Note: the PDK is modified. The flow below ran on ASAP7 with modified .lib files, in which the cells' delays, pin capacitances and power were randomly rescaled. The results are therefore not those of the original ASAP7. The other PDK files (.lef, .gds, wire RC) are unchanged.

===== config.mk =====
export PLATFORM = asap7
export DESIGN_NAME = canxl_tx_pcrc
export DESIGN_NICKNAME = d
export VERILOG_FILES = /design/src/rtl/canxl_pkg.sv /design/src/rtl/canxl_tx_pcrc_ser.sv /design/src/rtl/canxl_tx_pcrc.sv
export SDC_FILE = /design/constraint.sdc
export NUM_CORES = 1
export LEC_CHECK = 0
export BC_NLDM_LIB_FILES = /design/modified/asap7sc7p5t_AO_RVT_FF_nldm_211120.lib /design/modified/asap7sc7p5t_INVBUF_RVT_FF_nldm_220122.lib /design/modified/asap7sc7p5t_OA_RVT_FF_nldm_211120.lib /design/modified/asap7sc7p5t_SIMPLE_RVT_FF_nldm_211120.lib /design/modified/asap7sc7p5t_SEQ_RVT_FF_nldm_220123.lib
export CAP_MARGIN = 10
export CORE_UTILIZATION = 50
export CORNER = BC
export CTS_CLUSTER_DIAMETER = 8
export DETAILED_ROUTE_END_ITERATION = 7
export DONT_BUFFER_PORTS = 1
export GPL_ROUTABILITY_DRIVEN = 0
export GPL_TIMING_DRIVEN = 0
export PLACE_DENSITY = 0.68
export SYNTH_ARGS = -nofsm -noshare
export SYNTH_HDL_FRONTEND = slang
export SYNTH_SLANG_ARGS = --single-unit

===== constraint.sdc =====
# times in ps, capacitances in fF
create_clock -name clk -period 300 [get_ports clk]
set_input_delay 15 -clock clk [delete_from_list [all_inputs] [get_ports clk]]
set_output_delay 15 -clock clk [all_outputs]
set_load 2 [all_outputs]

===== src/rtl/canxl_pkg.sv =====
// canxl_pkg: CAN XL prefix-CRC constants, PCRC state type and the LFSR step shared
// by the TX generator and the RX checker.
package canxl_pkg;

  localparam int CRC_W = 13;
  localparam logic [CRC_W-1:0] PCRC_POLY = 13'h19C7;
  localparam logic [CRC_W-1:0] PCRC_INIT = 13'h0000;

  typedef enum logic [1:0] {
    IDLE  = 2'd0,
    ACCUM = 2'd1,
    SEND  = 2'd2,
    DONE  = 2'd3
  } pcrc_state_t;

  // One serial CRC step; the x^13 term is implicit in the feedback.
  function automatic logic [CRC_W-1:0] pcrc_step(
    input logic [CRC_W-1:0] crc,
    input logic             din,
    input logic [CRC_W-1:0] poly = PCRC_POLY
  );
    logic fb;
    fb = din ^ crc[CRC_W-1];
    return {crc[CRC_W-2:0], 1'b0} ^ (fb ? poly : '0);
  endfunction

endpackage


===== src/rtl/canxl_tx_pcrc_ser.sv =====
// canxl_tx_pcrc_ser: MSB-first CRC shift register with bit counter and a
// one-cycle done pulse after the last bit has been strobed out.
module canxl_tx_pcrc_ser
  import canxl_pkg::*;
(
  input  logic             clk,
  input  logic             g_rst,
  input  logic             i_clear,
  input  logic             i_load,
  input  logic [CRC_W-1:0] i_load_val,
  input  logic             i_shift,
  output logic             o_msb,
  output logic             o_last,
  output logic             o_done
);

  localparam logic [3:0] CNT_LAST_IDX = 4'(CRC_W - 1);

  logic [CRC_W-1:0] r_shreg;
  logic [3:0]       r_cnt;
  logic             r_done;

  // NOTE: sequential state is written with non-blocking assignments only, so every
  // register samples pre-edge values regardless of process ordering.
  always_ff @(posedge clk or posedge g_rst) begin
    if (g_rst) begin
      r_shreg <= '0;
      r_cnt   <= '0;
      r_done  <= 1'b0;
    end else begin
      r_done <= 1'b0;
      if (i_clear) begin
        r_shreg <= '0;
        r_cnt   <= '0;
      end else if (i_load) begin
        r_shreg <= i_load_val;
        r_cnt   <= CNT_LAST_IDX;
      end else if (i_shift) begin
        r_shreg <= {r_shreg[CRC_W-2:0], 1'b0};
        if (r_cnt != '0) begin
          r_cnt <= r_cnt - 4'd1;
        end
        r_done <= (r_cnt == '0);
      end
    end
  end

  assign o_msb  = r_shreg[CRC_W-1];
  assign o_last = (r_cnt == '0);
  assign o_done = r_done;

endmodule


===== src/rtl/canxl_tx_pcrc.sv =====
// canxl_tx_pcrc: TX-side CAN XL prefix-CRC accumulator and MSB-first serializer.
// Define CANXL_TX_PCRC_READBACK_EN to add the sticky bus readback comparator.
module canxl_tx_pcrc
  import canxl_pkg::*;
#(
  parameter logic [CRC_W-1:0] CRC_POLY = PCRC_POLY,
  parameter logic [CRC_W-1:0] CRC_INIT = PCRC_INIT
) (
  input  logic             clk,
  input  logic             g_rst,
  input  logic             initialize,
  input  logic             tx_success,
  input  logic             rx_success,
  input  logic             tx_abort,
  input  logic             tx_bit_strobe,
  input  logic             tx_bit,
  input  logic             pcrc_enable,
  input  logic             pcrc_send,
  input  logic             rx_bit,
  output logic [CRC_W-1:0] pcrc_frm,
  output logic             pcrc_out_bit,
  output logic             pcrc_out_valid,
  output logic             pcrc_done,
  output logic             pcrc_bit_err
);

  pcrc_state_t      r_state;
  pcrc_state_t      w_state_nxt;
  logic [CRC_W-1:0] r_crc;
  logic [CRC_W-1:0] w_crc_next;
  logic             w_clear;
  logic             w_restart;
  logic             w_accum_bit;
  logic             w_ser_load;
  logic             w_ser_shift;
  logic             w_ser_msb;
  logic             w_ser_last;
  logic             w_ser_done;

  // Frame-end clears outrank initialize, which outranks send and strobes.
  assign w_clear     = tx_success | rx_success | tx_abort;
  assign w_restart   = w_clear | initialize;
  assign w_accum_bit = (r_state == ACCUM) && tx_bit_strobe && pcrc_enable;
  assign w_crc_next  = w_accum_bit ? pcrc_step(r_crc, tx_bit, CRC_POLY) : r_crc;
  assign w_ser_load  = (r_state == ACCUM) && pcrc_send && !w_restart;
  assign w_ser_shift = (r_state == SEND) && tx_bit_strobe && !w_restart;

  always_ff @(posedge clk or posedge g_rst) begin
    if (g_rst) begin
      r_state <= IDLE;
    end else begin
      r_state <= w_state_nxt;
    end
  end

  // NOTE: the default assignment first means every path drives w_state_nxt, so no latch.
  always_comb begin
    w_state_nxt = r_state;
    if (w_clear) begin
      w_state_nxt = IDLE;
    end else if (initialize) begin
      w_state_nxt = ACCUM;
    end else begin
      case (r_state)
        ACCUM:   if (pcrc_send) w_state_nxt = SEND;
        SEND:    if (w_ser_shift && w_ser_last) w_state_nxt = DONE;
        default: ;
      endcase
    end
  end

  always_comb begin
    pcrc_out_valid = (r_state == SEND);
    pcrc_out_bit   = pcrc_out_valid & w_ser_msb;
  end

  // Only ACCUM updates the CRC, so it stays frozen through SEND and DONE.
  always_ff @(posedge clk or posedge g_rst) begin
    if (g_rst) begin
      r_crc <= CRC_INIT;
    end else if (w_restart) begin
      r_crc <= CRC_INIT;
    end else if (r_state == ACCUM) begin
      r_crc <= w_crc_next;
    end
  end

  canxl_tx_pcrc_ser u_ser (
    .clk        (clk),
    .g_rst      (g_rst),
    .i_clear    (w_restart),
    .i_load     (w_ser_load),
    .i_load_val (w_crc_next),
    .i_shift    (w_ser_shift),
    .o_msb      (w_ser_msb),
    .o_last     (w_ser_last),
    .o_done     (w_ser_done)
  );

  assign pcrc_frm  = r_crc;
  assign pcrc_done = w_ser_done;

`ifdef CANXL_TX_PCRC_READBACK_EN
  logic r_bit_err;

  always_ff @(posedge clk or posedge g_rst) begin
    if (g_rst) begin
      r_bit_err <= 1'b0;
    end else if (w_restart) begin
      r_bit_err <= 1'b0;
    end else if (w_ser_shift && (rx_bit != w_ser_msb)) begin
      r_bit_err <= 1'b1;
    end
  end

  assign pcrc_bit_err = r_bit_err;
`else
  logic w_unused_rx_bit;
  assign w_unused_rx_bit = rx_bit;
  assign pcrc_bit_err    = 1'b0;
`endif

endmodule


===== asap7_excerpts/config.mk =====
# From asap7/config.mk (excerpt)
# A value set with ?= is a default, which the design's own settings replace.
export DONT_USE_CELLS          = *x1p*_ASAP7* *xp*_ASAP7*
export DONT_USE_CELLS          += SDF* ICG*
export PLACE_DENSITY ?= 0.60
export MIN_ROUTING_LAYER       ?= M2
export MIN_CLK_ROUTING_LAYER   ?= M4
export MAX_ROUTING_LAYER       ?= M7

===== asap7_excerpts/tech.lef =====
# From asap7/lef/asap7_tech_1x_201209.lef (excerpt)
LAYER M2
  TYPE ROUTING ;
  DIRECTION HORIZONTAL ;
  WIDTH 0.018 ;
  PITCH 0.045 0.036 ;
END M2
LAYER M3
  TYPE ROUTING ;
  DIRECTION VERTICAL ;
  PITCH 0.036 ;
  WIDTH 0.018 ;
END M3
LAYER M4
  TYPE ROUTING ;
  DIRECTION HORIZONTAL ;
  PITCH 0.048 ;
  WIDTH 0.024 ;
END M4
LAYER M5
  TYPE ROUTING ;
  DIRECTION VERTICAL ;
  PITCH 0.048 ;
  WIDTH 0.024 ;
END M5
LAYER M6
  TYPE ROUTING ;
  DIRECTION HORIZONTAL ;
  PITCH 0.064 ;
  WIDTH 0.032 ;
END M6
LAYER M7
  TYPE ROUTING ;
  DIRECTION VERTICAL ;
  PITCH 0.064 ;
  WIDTH 0.032 ;
  TYPE ROUTING ;
  DIRECTION VERTICAL ;
END M7
# From asap7/lef/asap7sc7p5t_28_R_1x_220121a.lef (excerpt)
SITE asap7sc7p5t
  CLASS CORE ;
  SIZE 0.054 BY 0.270 ;
END asap7sc7p5t

===== asap7_excerpts/setRC.tcl =====
# From asap7/setRC.tcl (excerpt)
# Resistance in kohm and capacitance in fF, per um of wire. Final timing uses extracted values instead.
set_layer_rc -layer M2 -resistance 4.62311E-02 -capacitance 1.84542E-01
set_layer_rc -layer M3 -resistance 3.63251E-02 -capacitance 1.53955E-01
set_layer_rc -layer M4 -resistance 2.03083E-02 -capacitance 1.89434E-01
set_layer_rc -layer M5 -resistance 1.93005E-02 -capacitance 1.71593E-01
set_layer_rc -layer M6 -resistance 1.18619E-02 -capacitance 1.76146E-01
set_layer_rc -layer M7 -resistance 1.25311E-02 -capacitance 1.47030E-01
set_wire_rc -signal -resistance 3.23151E-02 -capacitance 1.73323E-01
set_wire_rc -clock -resistance 5.13971E-02 -capacitance 1.44549E-01

===== asap7_excerpts/modified/cells.lib =====
/* modified .lib (not the original values) */
/* An excerpt, not the whole library; the values are the modified ones that the flow read. It holds,
   for a selection of cell families, the type with the most instances after synthesis (run 1). It
   also covers part of the worst setup path after synthesis (run 1). Delay tables are given for some
   arcs of that path, cut to the rows and columns near its slews and loads. Of an arc's conditions,
   only those that set its delay on the path are kept. The other tables are samples, cut to their
   first index points. All files have the units and conditions of the first. Other cells, attributes
   and tables are omitted. */
/* /design/modified/asap7sc7p5t_AO_RVT_FF_nldm_211120.lib (modified) */
library (asap7sc7p5t_AO_RVT_FF_nldm_211120) {
  delay_model : table_lookup;
  capacitive_load_unit (1,ff);
  leakage_power_unit : "1pW";
  time_unit : "1ps";
  voltage_unit : "1V";
  input_threshold_pct_fall : 50;
  input_threshold_pct_rise : 50;
  nom_voltage : 0.77;
  output_threshold_pct_fall : 50;
  output_threshold_pct_rise : 50;
  slew_lower_threshold_pct_fall : 10;
  slew_lower_threshold_pct_rise : 10;
  slew_upper_threshold_pct_fall : 90;
  slew_upper_threshold_pct_rise : 90;
  lu_table_template (delay_template_7x7_x1) {
    variable_1 : input_net_transition;
    variable_2 : total_output_net_capacitance;
  }
  power_lut_template (power_template_7x7_x1) {
    variable_1 : input_transition_time;
    variable_2 : total_output_net_capacitance;
  }
  cell (AO21x1_ASAP7_75t_R) {
    area : 0.08748;
    leakage_power () {
      value : 114.001;
    }
    pin (Y) {
      direction : output;
      function : "(A1 * A2) + (B)";
      timing () {
        related_pin : "A1";
        timing_sense : positive_unate;
        timing_type : combinational;
        cell_rise (delay_template_7x7_x1) {
          index_1 ("5, 10");
          index_2 ("0.72, 1.44");
          values ( \
            "14.7666, 17.4907", \
            "15.818, 18.5466" \
          );
        }
      }
      internal_power () {
        related_pin : "B";
        when : "(!A1 * !A2)";
        rise_power (power_template_7x7_x1) {
          index_1 ("5, 10");
          index_2 ("0.72, 1.44, 2.88");
          values ( \
            "0.0847028, 0.0886876, 0.0921434", \
            "0.0806358, 0.0839147, 0.0874915" \
          );
        }
      }
    }
    pin (A1) {
      direction : input;
      capacitance : 0.651008;
    }
    pin (A2) {
      direction : input;
      capacitance : 0.665882;
    }
    pin (B) {
      direction : input;
      capacitance : 0.666186;
    }
  }
}
/* /design/modified/asap7sc7p5t_INVBUF_RVT_FF_nldm_220122.lib (modified) */
library (asap7sc7p5t_INVBUF_RVT_FF_nldm_211120) {
  lu_table_template (delay_template_7x7_x1) {
    variable_1 : input_net_transition;
    variable_2 : total_output_net_capacitance;
  }
  cell (BUFx3_ASAP7_75t_R) {
    area : 0.08748;
    leakage_power () {
      value : 227.009;
    }
    pin (Y) {
      direction : output;
      function : "A";
      timing () {
        related_pin : "A";
        timing_sense : positive_unate;
        timing_type : combinational;
        cell_rise (delay_template_7x7_x1) {
          index_1 ("5, 10, 20");
          index_2 ("1.44, 2.88, 5.76");
          values ( \
            "19.7185, 22.5602, 27.4865", \
            "22.3173, 25.1219, 30.0295", \
            "26.9033, 29.7415, 34.6705" \
          );
        }
      }
    }
    pin (A) {
      direction : input;
      capacitance : 0.742059;
    }
  }
  cell (INVx1_ASAP7_75t_R) {
    area : 0.04374;
    leakage_power () {
      value : 53.4906;
    }
    pin (Y) {
      direction : output;
      function : "!A";
    }
    pin (A) {
      direction : input;
      capacitance : 0.704227;
    }
  }
  cell (INVx2_ASAP7_75t_R) {
    area : 0.05832;
    pin (Y) {
      direction : output;
      function : "!A";
      timing () {
        related_pin : "A";
        timing_sense : negative_unate;
        timing_type : combinational;
        cell_rise (delay_template_7x7_x1) {
          index_1 ("10, 20, 40");
          index_2 ("2.88, 5.76");
          values ( \
            "12.4527, 18.0024", \
            "16.4438, 23.1248", \
            "21.8286, 30.8937" \
          );
        }
      }
    }
    pin (A) {
      direction : input;
      capacitance : 1.36006;
    }
  }
}
/* /design/modified/asap7sc7p5t_OA_RVT_FF_nldm_211120.lib (modified) */
library (asap7sc7p5t_OA_RVT_FF_nldm_211120) {
  lu_table_template (delay_template_7x7_x1) {
    variable_1 : input_net_transition;
    variable_2 : total_output_net_capacitance;
  }
  power_lut_template (power_template_7x7_x1) {
    variable_1 : input_transition_time;
    variable_2 : total_output_net_capacitance;
  }
  cell (OA21x2_ASAP7_75t_R) {
    area : 0.10206;
    leakage_power () {
      value : 169.302;
    }
    pin (Y) {
      direction : output;
      function : "(A1 * B) + (A2 * B)";
      internal_power () {
        related_pin : "B";
        when : "(!A1 * A2)";
        rise_power (power_template_7x7_x1) {
          index_1 ("5, 10");
          index_2 ("1.44, 2.88");
          values ( \
            "0.17688, 0.185066", \
            "0.172074, 0.179716" \
          );
        }
      }
    }
    pin (A1) {
      direction : input;
      capacitance : 0.884251;
    }
    pin (A2) {
      direction : input;
      capacitance : 0.927341;
    }
    pin (B) {
      direction : input;
      capacitance : 0.909939;
    }
  }
  cell (OAI21x1_ASAP7_75t_R) {
    area : 0.11664;
    pin (Y) {
      direction : output;
      function : "(!A1 * !A2) + (!B)";
      timing () {
        related_pin : "B";
        timing_sense : negative_unate;
        timing_type : combinational;
        when : "(!A1 * A2)";
        cell_rise (delay_template_7x7_x1) {
          index_1 ("20, 40");
          index_2 ("0.72, 1.44");
          values ( \
            "11.5642, 14.3022", \
            "15.1992, 18.9224" \
          );
        }
      }
    }
    pin (A1) {
      direction : input;
      capacitance : 1.77207;
    }
    pin (A2) {
      direction : input;
      capacitance : 1.54286;
    }
    pin (B) {
      direction : input;
      capacitance : 1.97181;
    }
  }
}
/* /design/modified/asap7sc7p5t_SIMPLE_RVT_FF_nldm_211120.lib (modified) */
library (asap7sc7p5t_SIMPLE_RVT_FF_nldm_250407) {
  lu_table_template (delay_template_7x7) {
    variable_1 : input_net_transition;
    variable_2 : total_output_net_capacitance;
  }
  cell (AND2x2_ASAP7_75t_R) {
    area : 0.08748;
    cell_leakage_power : 194.66;
    leakage_power () {
      value : 194.66;
    }
    pin (Y) {
      direction : output;
      function : "(A * B)";
    }
    pin (A) {
      direction : input;
      capacitance : 0.582493;
    }
    pin (B) {
      direction : input;
      capacitance : 0.594321;
    }
  }
  cell (AND3x1_ASAP7_75t_R) {
    area : 0.08748;
    pin (Y) {
      direction : output;
      function : "(A * B * C)";
      timing () {
        related_pin : "B";
        timing_sense : positive_unate;
        timing_type : combinational;
        cell_rise (delay_template_7x7) {
          index_1 ("20, 40, 80");
          index_2 ("2.88, 5.76");
          values ( \
            "36.2481, 47.1267", \
            "40.155, 51.2685", \
            "45.6591, 56.7888" \
          );
        }
      }
    }
    pin (A) {
      direction : input;
      capacitance : 0.672922;
    }
    pin (B) {
      direction : input;
      capacitance : 0.63082;
    }
    pin (C) {
      direction : input;
      capacitance : 0.66478;
    }
  }
  cell (NAND2x1_ASAP7_75t_R) {
    area : 0.08748;
    cell_leakage_power : 78.1344;
    leakage_power () {
      value : 78.1344;
    }
    pin (Y) {
      direction : output;
      function : "(!A) + (!B)";
      timing () {
        related_pin : "A";
        timing_sense : negative_unate;
        timing_type : combinational;
        cell_rise (delay_template_7x7) {
          index_1 ("5, 10");
          index_2 ("0.72, 1.44, 2.88");
          values ( \
            "8.91818, 11.2208, 15.6967", \
            "10.8031, 13.1194, 17.6258" \
          );
        }
      }
    }
    pin (A) {
      direction : input;
      capacitance : 1.17609;
    }
    pin (B) {
      direction : input;
      capacitance : 1.1778;
    }
  }
  cell (NOR2x1_ASAP7_75t_R) {
    area : 0.08748;
    cell_leakage_power : 82.1125;
    leakage_power () {
      value : 82.1125;
    }
    pin (Y) {
      direction : output;
      function : "(!A * !B)";
      timing () {
        related_pin : "B";
        timing_sense : negative_unate;
        timing_type : combinational;
        cell_fall (delay_template_7x7) {
          index_1 ("20, 40, 80");
          index_2 ("5.76, 11.52");
          values ( \
            "26.7884, 42.7944", \
            "33.9794, 50.4326", \
            "44.246, 64.8049" \
          );
        }
      }
    }
    pin (A) {
      direction : input;
      capacitance : 1.34001;
    }
    pin (B) {
      direction : input;
      capacitance : 1.35815;
    }
  }
  cell (OR4x1_ASAP7_75t_R) {
    area : 0.10206;
    cell_leakage_power : 126.337;
    leakage_power () {
      value : 126.337;
    }
    pin (Y) {
      direction : output;
      function : "(A) + (B) + (C) + (D)";
      timing () {
        related_pin : "C";
        timing_sense : positive_unate;
        timing_type : combinational;
        cell_fall (delay_template_7x7) {
          index_1 ("40, 80, 160");
          index_2 ("0.72, 1.44, 2.88, 5.76");
          values ( \
            "43.5182, 47.741, 54.5129, 65.8862", \
            "50.1146, 54.4472, 61.4386, 73.0462", \
            "61.7248, 66.3237, 73.606, 85.5497" \
          );
        }
      }
    }
    pin (A) {
      direction : input;
      capacitance : 0.794885;
    }
    pin (B) {
      direction : input;
      capacitance : 0.74251;
    }
    pin (C) {
      direction : input;
      capacitance : 0.740924;
    }
    pin (D) {
      direction : input;
      capacitance : 0.762836;
    }
  }
  cell (TIEHIx1_ASAP7_75t_R) {
    area : 0.04374;
    cell_leakage_power : 1.15025;
    leakage_power () {
      value : 1.15025;
    }
    pin (H) {
      direction : output;
      function : "1";
    }
  }
  cell (XNOR2x2_ASAP7_75t_R) {
    area : 0.16038;
    cell_leakage_power : 251.615;
    leakage_power () {
      value : 251.615;
    }
    pin (Y) {
      direction : output;
      function : "(A * B) + (!A * !B)";
      timing () {
        related_pin : "A";
        timing_sense : non_unate;
        timing_type : combinational;
        cell_rise (delay_template_7x7) {
          index_1 ("5, 10, 20");
          index_2 ("1.44, 2.88, 5.76");
          values ( \
            "22.1868, 24.6129, 28.9686", \
            "23.423, 25.8549, 30.2063", \
            "25.5868, 28.0156, 32.3782" \
          );
        }
      }
    }
    pin (A) {
      direction : input;
      capacitance : 1.10388;
    }
    pin (B) {
      direction : input;
      capacitance : 1.03463;
    }
  }
}
/* /design/modified/asap7sc7p5t_SEQ_RVT_FF_nldm_220123.lib (modified) */
library (asap7sc7p5t_SEQ_RVT_FF_nldm_220123) {
  lu_table_template (delay_template_7x7) {
    variable_1 : input_net_transition;
    variable_2 : total_output_net_capacitance;
  }
  power_lut_template (passive_power_template_7x1) {
    variable_1 : input_transition_time;
  }
  cell (DFFASRHQNx1_ASAP7_75t_R) {
    area : 0.37908;
    leakage_power () {
      value : 329.861;
    }
    pin (QN) {
      direction : output;
      function : "IQN";
      timing () {
        related_pin : "CLK";
        timing_sense : non_unate;
        timing_type : rising_edge;
        cell_fall (delay_template_7x7) {
          index_1 ("5, 10");
          index_2 ("1.44, 2.88, 5.76");
          values ( \
            "39.2275, 45.3539, 54.6982", \
            "40.7186, 46.8457, 56.1872" \
          );
        }
      }
    }
    pin (CLK) {
      direction : input;
      capacitance : 0.503152;
      internal_power () {
        when : "(!D * !RESETN * !SETN * !QN)";
        rise_power (passive_power_template_7x1) {
          index_1 ("5, 10");
          values ( \
            "0.34788, 0.342846" \
          );
        }
      }
    }
    pin (D) {
      direction : input;
      capacitance : 0.623429;
    }
    pin (RESETN) {
      direction : input;
      capacitance : 0.802909;
    }
    pin (SETN) {
      direction : input;
      capacitance : 1.16446;
    }
    ff (IQN,IQNN) {
      clear : "!SETN";
      clocked_on : "CLK";
      next_state : "!D";
      preset : "!RESETN";
    }
  }
}

(results with the modified .lib)
# --- Cells and area after synthesis (run 1), for the excerpt's cell types ---
synth_cells_by_type:
  columns: ["cell", "count", "total_area_um2"]
  rows:
  - ["DFFASRHQNx1", 33, 12.510]
  - ["INVx1", 24, 1.050]
  - ["AO21x1", 17, 1.487]
  - ["OA21x2", 13, 1.327]
  - ["NOR2x1", 13, 1.137]
  - ["XNOR2x2", 8, 1.283]
  - ["AND2x2", 7, 0.612]
  - ["BUFx3", 6, 0.525]
  - ["OR4x1", 5, 0.510]
  - ["AND3x1", 5, 0.437]
  - ["NAND2x1", 5, 0.437]
  - ["OAI21x1", 2, 0.233]
  - ["INVx2", 1, 0.058]
  - ["TIEHIx1", 1, 0.044]
  - ["types not in the excerpt (19)", 45, 5.992]
  - ["total", 185, 27.644]

# --- Cell delays on the worst setup path before layout (run 1) ---
# No wires, ideal clock.
synth_path_start:
  path_kind: "register to register"
  launch_clk_at_ps: 0.0
synth_arcs:
  columns: ["cell", "pins", "edges", "input_slew_ps", "fanout", "load_fF", "arc_delay_ps"]
  rows:
  - ["DFFASRHQNx1", "CLK -> QN", "rise -> fall", 0.0, 5, 4.48, 49.1]
  - ["INVx2", "A -> Y", "fall -> rise", 33.4, 6, 4.09, 23.5]
  - ["AND3x1", "B -> Y", "rise -> rise", 29.0, 5, 4.43, 43.9]
  - ["NOR2x1", "B -> Y", "rise -> fall", 41.4, 9, 10.41, 47.7]
  - ["OR4x1", "C -> Y", "fall -> fall", 67.8, 1, 1.97, 55.0]
  - ["OAI21x1", "B -> Y", "fall -> rise", 24.6, 1, 0.62, 12.0]
synth_capture:
  t_arrival_ps: 231.2
  t_required_ps: 283.7
  path_slack_ps: 52.5

(results with the modified .lib)
==> impl_metrics.tcl, run 1 <==
set metrics [dict create \
    diodes 0 \
    start_util_pct 51.3 \
    tightest_slew_ps 99.4 \
    clkTransAtPathRegs_ps 40 \
    die_w_um 9.44 \
    cp.required_ps 359 \
    yosysSeqAreaShare_pct 45.3 \
    yosysTopAreaCell "DFFASRHQNx1" \
    critPathMaxStageDelay_ps 60 \
    ir_worst_vdd_mv 1.41 \
    start_kind "flip-flop" \
    wl_m3_um 300 \
    placed_cells 271 \
    synth_seq_cells 33 \
    routed-wl-m4_um 50 \
    grt_pass1_wl_um 903 \
    cts_max_path_buffers 2 \
    rsz0062_at_grt "no" \
    final_max_slew_viol_count 0 \
    dr.pass1.iters 4 \
    clock_sinks 33 \
    cts_tree "done" \
    coreArea_um2 53.9 \
    hold_viol 0 \
    htree_levels 2 \
    synthDistinctLibCells 33 \
    hold_class "in -> reg" \
    cts_buffers 5 \
    slowest_stage "DFFASRHQNx1" \
    cts-root-buf "BUFx2" \
    synth_commonest_cells "DFFASRHQNx1, INVx1, AO21x1" \
    finalSetupViolations 0 \
    synth_most_common_cell "DFFASRHQNx1" \
    routedLengthm2_um 198 \
    status "complete, no violations" \
    instances_no_fill 296 \
    yosysWarnings 1 \
    drive_gt1_share_pct 33.5 \
    detailroute.via_count 1894 \
    row_count 27 \
    dp_hpwl_um 396 \
    crit_family "buffers and inverters" \
    drc 0 \
    yosys-top-cells-area "DFFASRHQNx1, AO21x1, OA21x2, XNOR2x2, NOR2x1" \
    post_cts.repair.setup_buffers 0 \
    path_cells "INVx2, BUFx3, AND2x2, NOR2x1, BUFx2, OR4x1, OAI21x1" \
    holdBufCountCts 10 \
    grt_start_max_net_pins 34 \
    relSlewSlack_pct 68.9 \
    drt_iter0_markers 45 \
    syn_to_final_growth_pct 18.2 \
    grt_pass1_vias 1790 \
    async_reset_ff_share_pct 100 \
    wirelength_um 565 \
    buffer_ports.inserted 0 \
    placed_cell_area_um2 30.6 \
    avgRoutedWirePerCell_um 1.91 \
    ios 28 \
    skew_ps 5.77 \
    cap_violations 0 \
    fmax_ghz 3.58 \
    design_area_um2 32.7 \
    die_area_um2 89.0 \
    postSynthAreaPerCell_um2 0.149 \
    grt_usage_pct 8.24 \
    p_leak_nw 25.2 \
    cp.arrival_ps 338 \
    vias_per_cell 6.40 \
    finish.net_count 253 \
    path_max_fanout 10 \
    synthesis.area_um2 27.6 \
    die_h_um 9.44 \
    critPathKind "reg -> reg" \
    min_period_ps 279 \
    grt-ovfl-total 0 \
    fin_crit_sh_pct 93.0 \
    synthFlopType "DFFASRHQNx1" \
    setup_tns_ps 0 \
    clk_latency_ps 69 \
    ctsResizeCount 0 \
    powerDensity_nw_per_um2 7160 \
    synth_top_area_share_pct 45.3 \
    syn_inst 185 \
    crit_buf_inv 3 \
    ant_nets 0 \
    cp-end-kind "flip-flop" \
]
-- where the power goes --
part | total, mW | switching (mW) | internal (mW)
Clock | 0.103 | 0.0554 | 0.0475
Sequential | 0.0970 | 0.00114 | 0.0959
Combinational | 0.0343 | 0.0216 | 0.0127
-- metrics by stage --
| step | setup WS (ps) | hold slack (ps) | total power [mW] | util, % |
|---|---|---|---|---|
| after global routing | 14.4 | 2.41 | 0.241 | 60.6 |
| after global placement | 33.1 | 39.5 | 0.127 | 56.8 |
| after floorplan | 52.5 | 38.2 | 0.125 | - |
| after CTS | 23.1 | 0.936 | 0.230 | 59.3 |
| after detailed placement | 31.5 | 40.8 | 0.127 | 56.8 |
| final | 21.0 | 3.54 | 0.234 | 60.6 |
-- worst reg2reg max path: cells and delay by family, from the launching register on --
kind | cells | stage delay [ps]
flip-flops | 1 | 60
buffers and inverters | 3 | 103
AND/OR/NAND/NOR | 3 | 93
AO/OA/AOI/OAI | 1 | 13
-- logic make-up (layout without fill, tap and decap cells) --
family	Yosys count	after routing	synth area share [%]
xor gates and xnor gates	10	10	5.80
AOI/OAI and AO/OA	60	60	26.6
DFF	33	33	45.3
and+or+nand+nor	43	43	14.2
buffers and inverters	37	62	7.75
other	2	34	0.316
-- layer usage --
metal | vias to the layer above | part of all wire, % | track usage [%]
M1 | 706 | - | -
M6 | 0 | 0 | 0
M7 | - | 0 | 0
M4 | 19 | 8.8 | 2.73
M5 | 0 | 2.8 | 2.32
M3 | 105 | 53 | 17.2
M2 | 1064 | 35 | 17.8
-- final timing paths --
check	startpoint	cells past startpoint	slack, ps	endpoint
max in group asynchronous	g_rst	5	228	u_ser.r_shreg[6]
setup reg to reg	r_state[1]	7	21	r_state[0]
min in group asynchronous	g_rst	4	6	u_ser.r_cnt[3]
hold / removal	initialize	3	4	r_state[1]
hold reg to reg	u_ser.r_shreg[12]	1	40	u_ser.r_shreg[12]
setup / recovery	r_state[1]	7	21	r_state[0]
-- cells in the final DEF (no fill, tap or decap), drive strengths merged --
master / instances
AND2: 7
AND3: 5
AND4: 2
AND5: 1
AO21: 17
AO22: 3
AO31: 1
AOI21: 9
AOI22: 2
BUF: 36
DFFASRHQN: 33
INV: 26
NAND2: 5
NOR2: 13
OA21: 13
OA22: 1
OA222: 3
OA31: 5
OAI21: 2
OAI22: 4
OR2: 1
OR3: 3
OR4: 6
TIEHI: 33
TIELO: 1
XNOR2: 8
XOR2: 2
-- registers in the layout, summed over array words and instances, names as in the netlist --
register	flops
u_ser.r_shreg	13
r_state	2
u_ser.o_done	1
u_ser.r_cnt	4
pcrc_frm	13
-- final cells by class --
cell class | instances | area [um^2]
tap | 54 | 1.57
sequential | 33 | 12.5
fill | 286 | 21.2
timing repair buffer | 18 | 1.46
buffer | 11 | 0.962
inverter | 26 | 1.18
clock buffer | 7 | 0.612
multi-input combinational | 113 | 12.9
tie | 34 | 1.49
Power figures use the tool's default switching activity.
==> run 2, diff against run 1 <==
--- a/config.mk
+++ b/config.mk
@@ -7,14 +7,13 @@
 export LEC_CHECK = 0
 export BC_NLDM_LIB_FILES = /design/modified/asap7sc7p5t_AO_RVT_FF_nldm_211120.lib /design/modified/asap7sc7p5t_INVBUF_RVT_FF_nldm_220122.lib /design/modified/asap7sc7p5t_OA_RVT_FF_nldm_211120.lib /design/modified/asap7sc7p5t_SIMPLE_RVT_FF_nldm_211120.lib /design/modified/asap7sc7p5t_SEQ_RVT_FF_nldm_220123.lib
 export CAP_MARGIN = 10
-export CORE_UTILIZATION = 50
+export CORE_UTILIZATION = 35
 export CORNER = BC
 export CTS_CLUSTER_DIAMETER = 8
 export DETAILED_ROUTE_END_ITERATION = 7
 export DONT_BUFFER_PORTS = 1
 export GPL_ROUTABILITY_DRIVEN = 0
 export GPL_TIMING_DRIVEN = 0
-export PLACE_DENSITY = 0.68
 export SYNTH_ARGS = -nofsm -noshare
 export SYNTH_HDL_FRONTEND = slang
 export SYNTH_SLANG_ARGS = --single-unit
(results with the modified .lib)
==> run 2 against run 1 <==
Effect of this change: setup slack worse by 9.7 ps; critical path type unchanged; sequential power about the same; worst hold slack improved by 0.10 ps; largest cell class unchanged.
==> impl_metrics.tcl, run 2 (same netlist as run 1, synthesis figures left out) <==
set metrics [dict create \
    status "complete, no violations" \
    clock_sinks 33 \
    cp.arrival_ps 342 \
    grt_start_max_net_pins 34 \
    crit_buf_inv 3 \
    cts_tree "done" \
    htree_levels 2 \
    relSlewSlack_pct 70.5 \
    diodes 0 \
    design_power_total_mw 0.234 \
    cp-end-kind "flip-flop" \
    avgRoutedWirePerCell_um 1.86 \
    cts_buffers 5 \
    fin_crit_sh_pct 96.2 \
    finish.net_count 253 \
    finalSetupViolations 0 \
    path_depth 7 \
    drc 0 \
    skew_ps 5.55 \
    placed_cells 281 \
    critPathKind "reg -> reg" \
    hold_depth 5 \
    grt_pass1_vias 1652 \
    grt-ovfl-total 0 \
    cap_violations 0 \
    dr.pass1.iters 3 \
    dp_hpwl_um 399 \
    reg2regPathDepth 7 \
    vias_per_cell 6.29 \
    syn_to_final_growth_pct 19.3 \
    min_from "tx_bit" \
    coreArea_um2 76.5 \
    detailroute.via_count 1925 \
    hold_viol 0 \
    final_max_slew_viol_count 0 \
    ant_nets 0 \
    drt_iter0_markers 26 \
    layout_setup_ws_ps 11.3 \
    die_w_um 10.9 \
    cp.required_ps 353 \
    buffer_ports.inserted 0 \
    r2r_start "r_state[1]" \
    powerDensity_nw_per_um2 7080 \
    row_count 32 \
    grt_usage_pct 5.89 \
    min_period_ps 289 \
    die_h_um 10.9 \
    path_max_fanout 10 \
    r2r_slack_ps 11 \
    setup_tns_ps 0 \
    post-route-util_pct 43.1 \
    start_kind "flip-flop" \
    critPathMaxStageDelay_ps 61 \
    hold_class "in -> reg" \
    instances_no_fill 306 \
    rsz0062_at_grt "no" \
    tightest_slew_ps 94.5 \
    p_leak_nw 25.2 \
    start_util_pct 36.1 \
    clkTransAtPathRegs_ps 39 \
    drive_gt1_share_pct 33.5 \
    cts_max_path_buffers 2 \
    path_cells "INVx2, BUFx3, AND2x2, NOR2x1, BUFx2, OR4x1, OAI21x1" \
    crit_family "buffers and inverters" \
    ios 28 \
    slowest_stage "DFFASRHQNx1" \
    cts-root-buf "BUFx2" \
    crit_start "r_state[1]" \
    ir_worst_vdd_mv 1.81 \
    wirelength_um 570 \
    die_area_um2 119 \
    final_cell_mix "DFFASRHQNx1, TIEHIx1, BUFx2" \
    fmax_ghz 3.46 \
    dp_slack_ps 29.9 \
    grt_pass1_wl_um 874 \
    clk_latency_ps 68 \
]
==> run 2: cell counts in the layout (fill, tap and decap cells not counted) <==
Identical to the previous run, type by type.
==> run 2: path summary, 6_finish.rpt <==
| check | end |
|---|---|
| min reg2reg | u_ser.r_shreg[12] |
| min in group asynchronous | pcrc_frm[12] |
| max in group asynchronous | pcrc_frm[2] |
| max | r_state[0] |
| max reg2reg | r_state[0] |
| min | u_ser.r_shreg[12] |
==> run 2: repair_timing <==
action                    CTS  global route
gates resized for setup     0             0
setup buffers               0             0
hold buffers               11             5
hold endpoints to repair    8            14
==> run 2: power breakdown <==
part	switching (mW)	internal, mW	leakage (nW)	total, mW
logic	0.0215	0.0127	18.8	0.0342
registers	0.00111	0.0959	5.70	0.0970
clock network	0.0550	0.0474	0.719	0.102
==> run 2: stage by stage <==
step,cell area [um^2],hold slack [ps]
after floorplan,29.0,38.2
after global placement,30.9,39.5
after detailed placement,30.9,39.6
after CTS,32.3,0.393
after global routing,33.0,2.39
final,33.0,3.64
==> run 2: cell type report <==
type / instances / area, um^2
Multi-Input combinational cell: 113 / 12.9
Tap cell: 64 / 1.87
Fill cell: 402 / 43.5
Tie cell: 34 / 1.49
Sequential cell: 33 / 12.5
Inverter: 26 / 1.18
Buffer: 11 / 0.962
Clock buffer: 7 / 0.612
Timing Repair Buffer: 18 / 1.46
==> run 2: worst register-to-register path, delay by kind of cell, from the launching register on <==
kind / cells / stage delay [ps]
buffers and inverters: 3 / 105
and+or+nand+nor: 3 / 95
DFF: 1 / 61
AOI/OAI and AO/OA: 1 / 13
==> run 2: per-layer routing <==
metal | GRT usage [%] | routed length, um | up-vias
M2 | 14.2 | 249 | 1094
M4 | 2.37 | 50 | 20
M7 | 0 | 0 | -
M6 | 0 | 0 | 0
M3 | 10.5 | 252 | 105
M1 | - | - | 706
M5 | 2.01 | 17 | 0
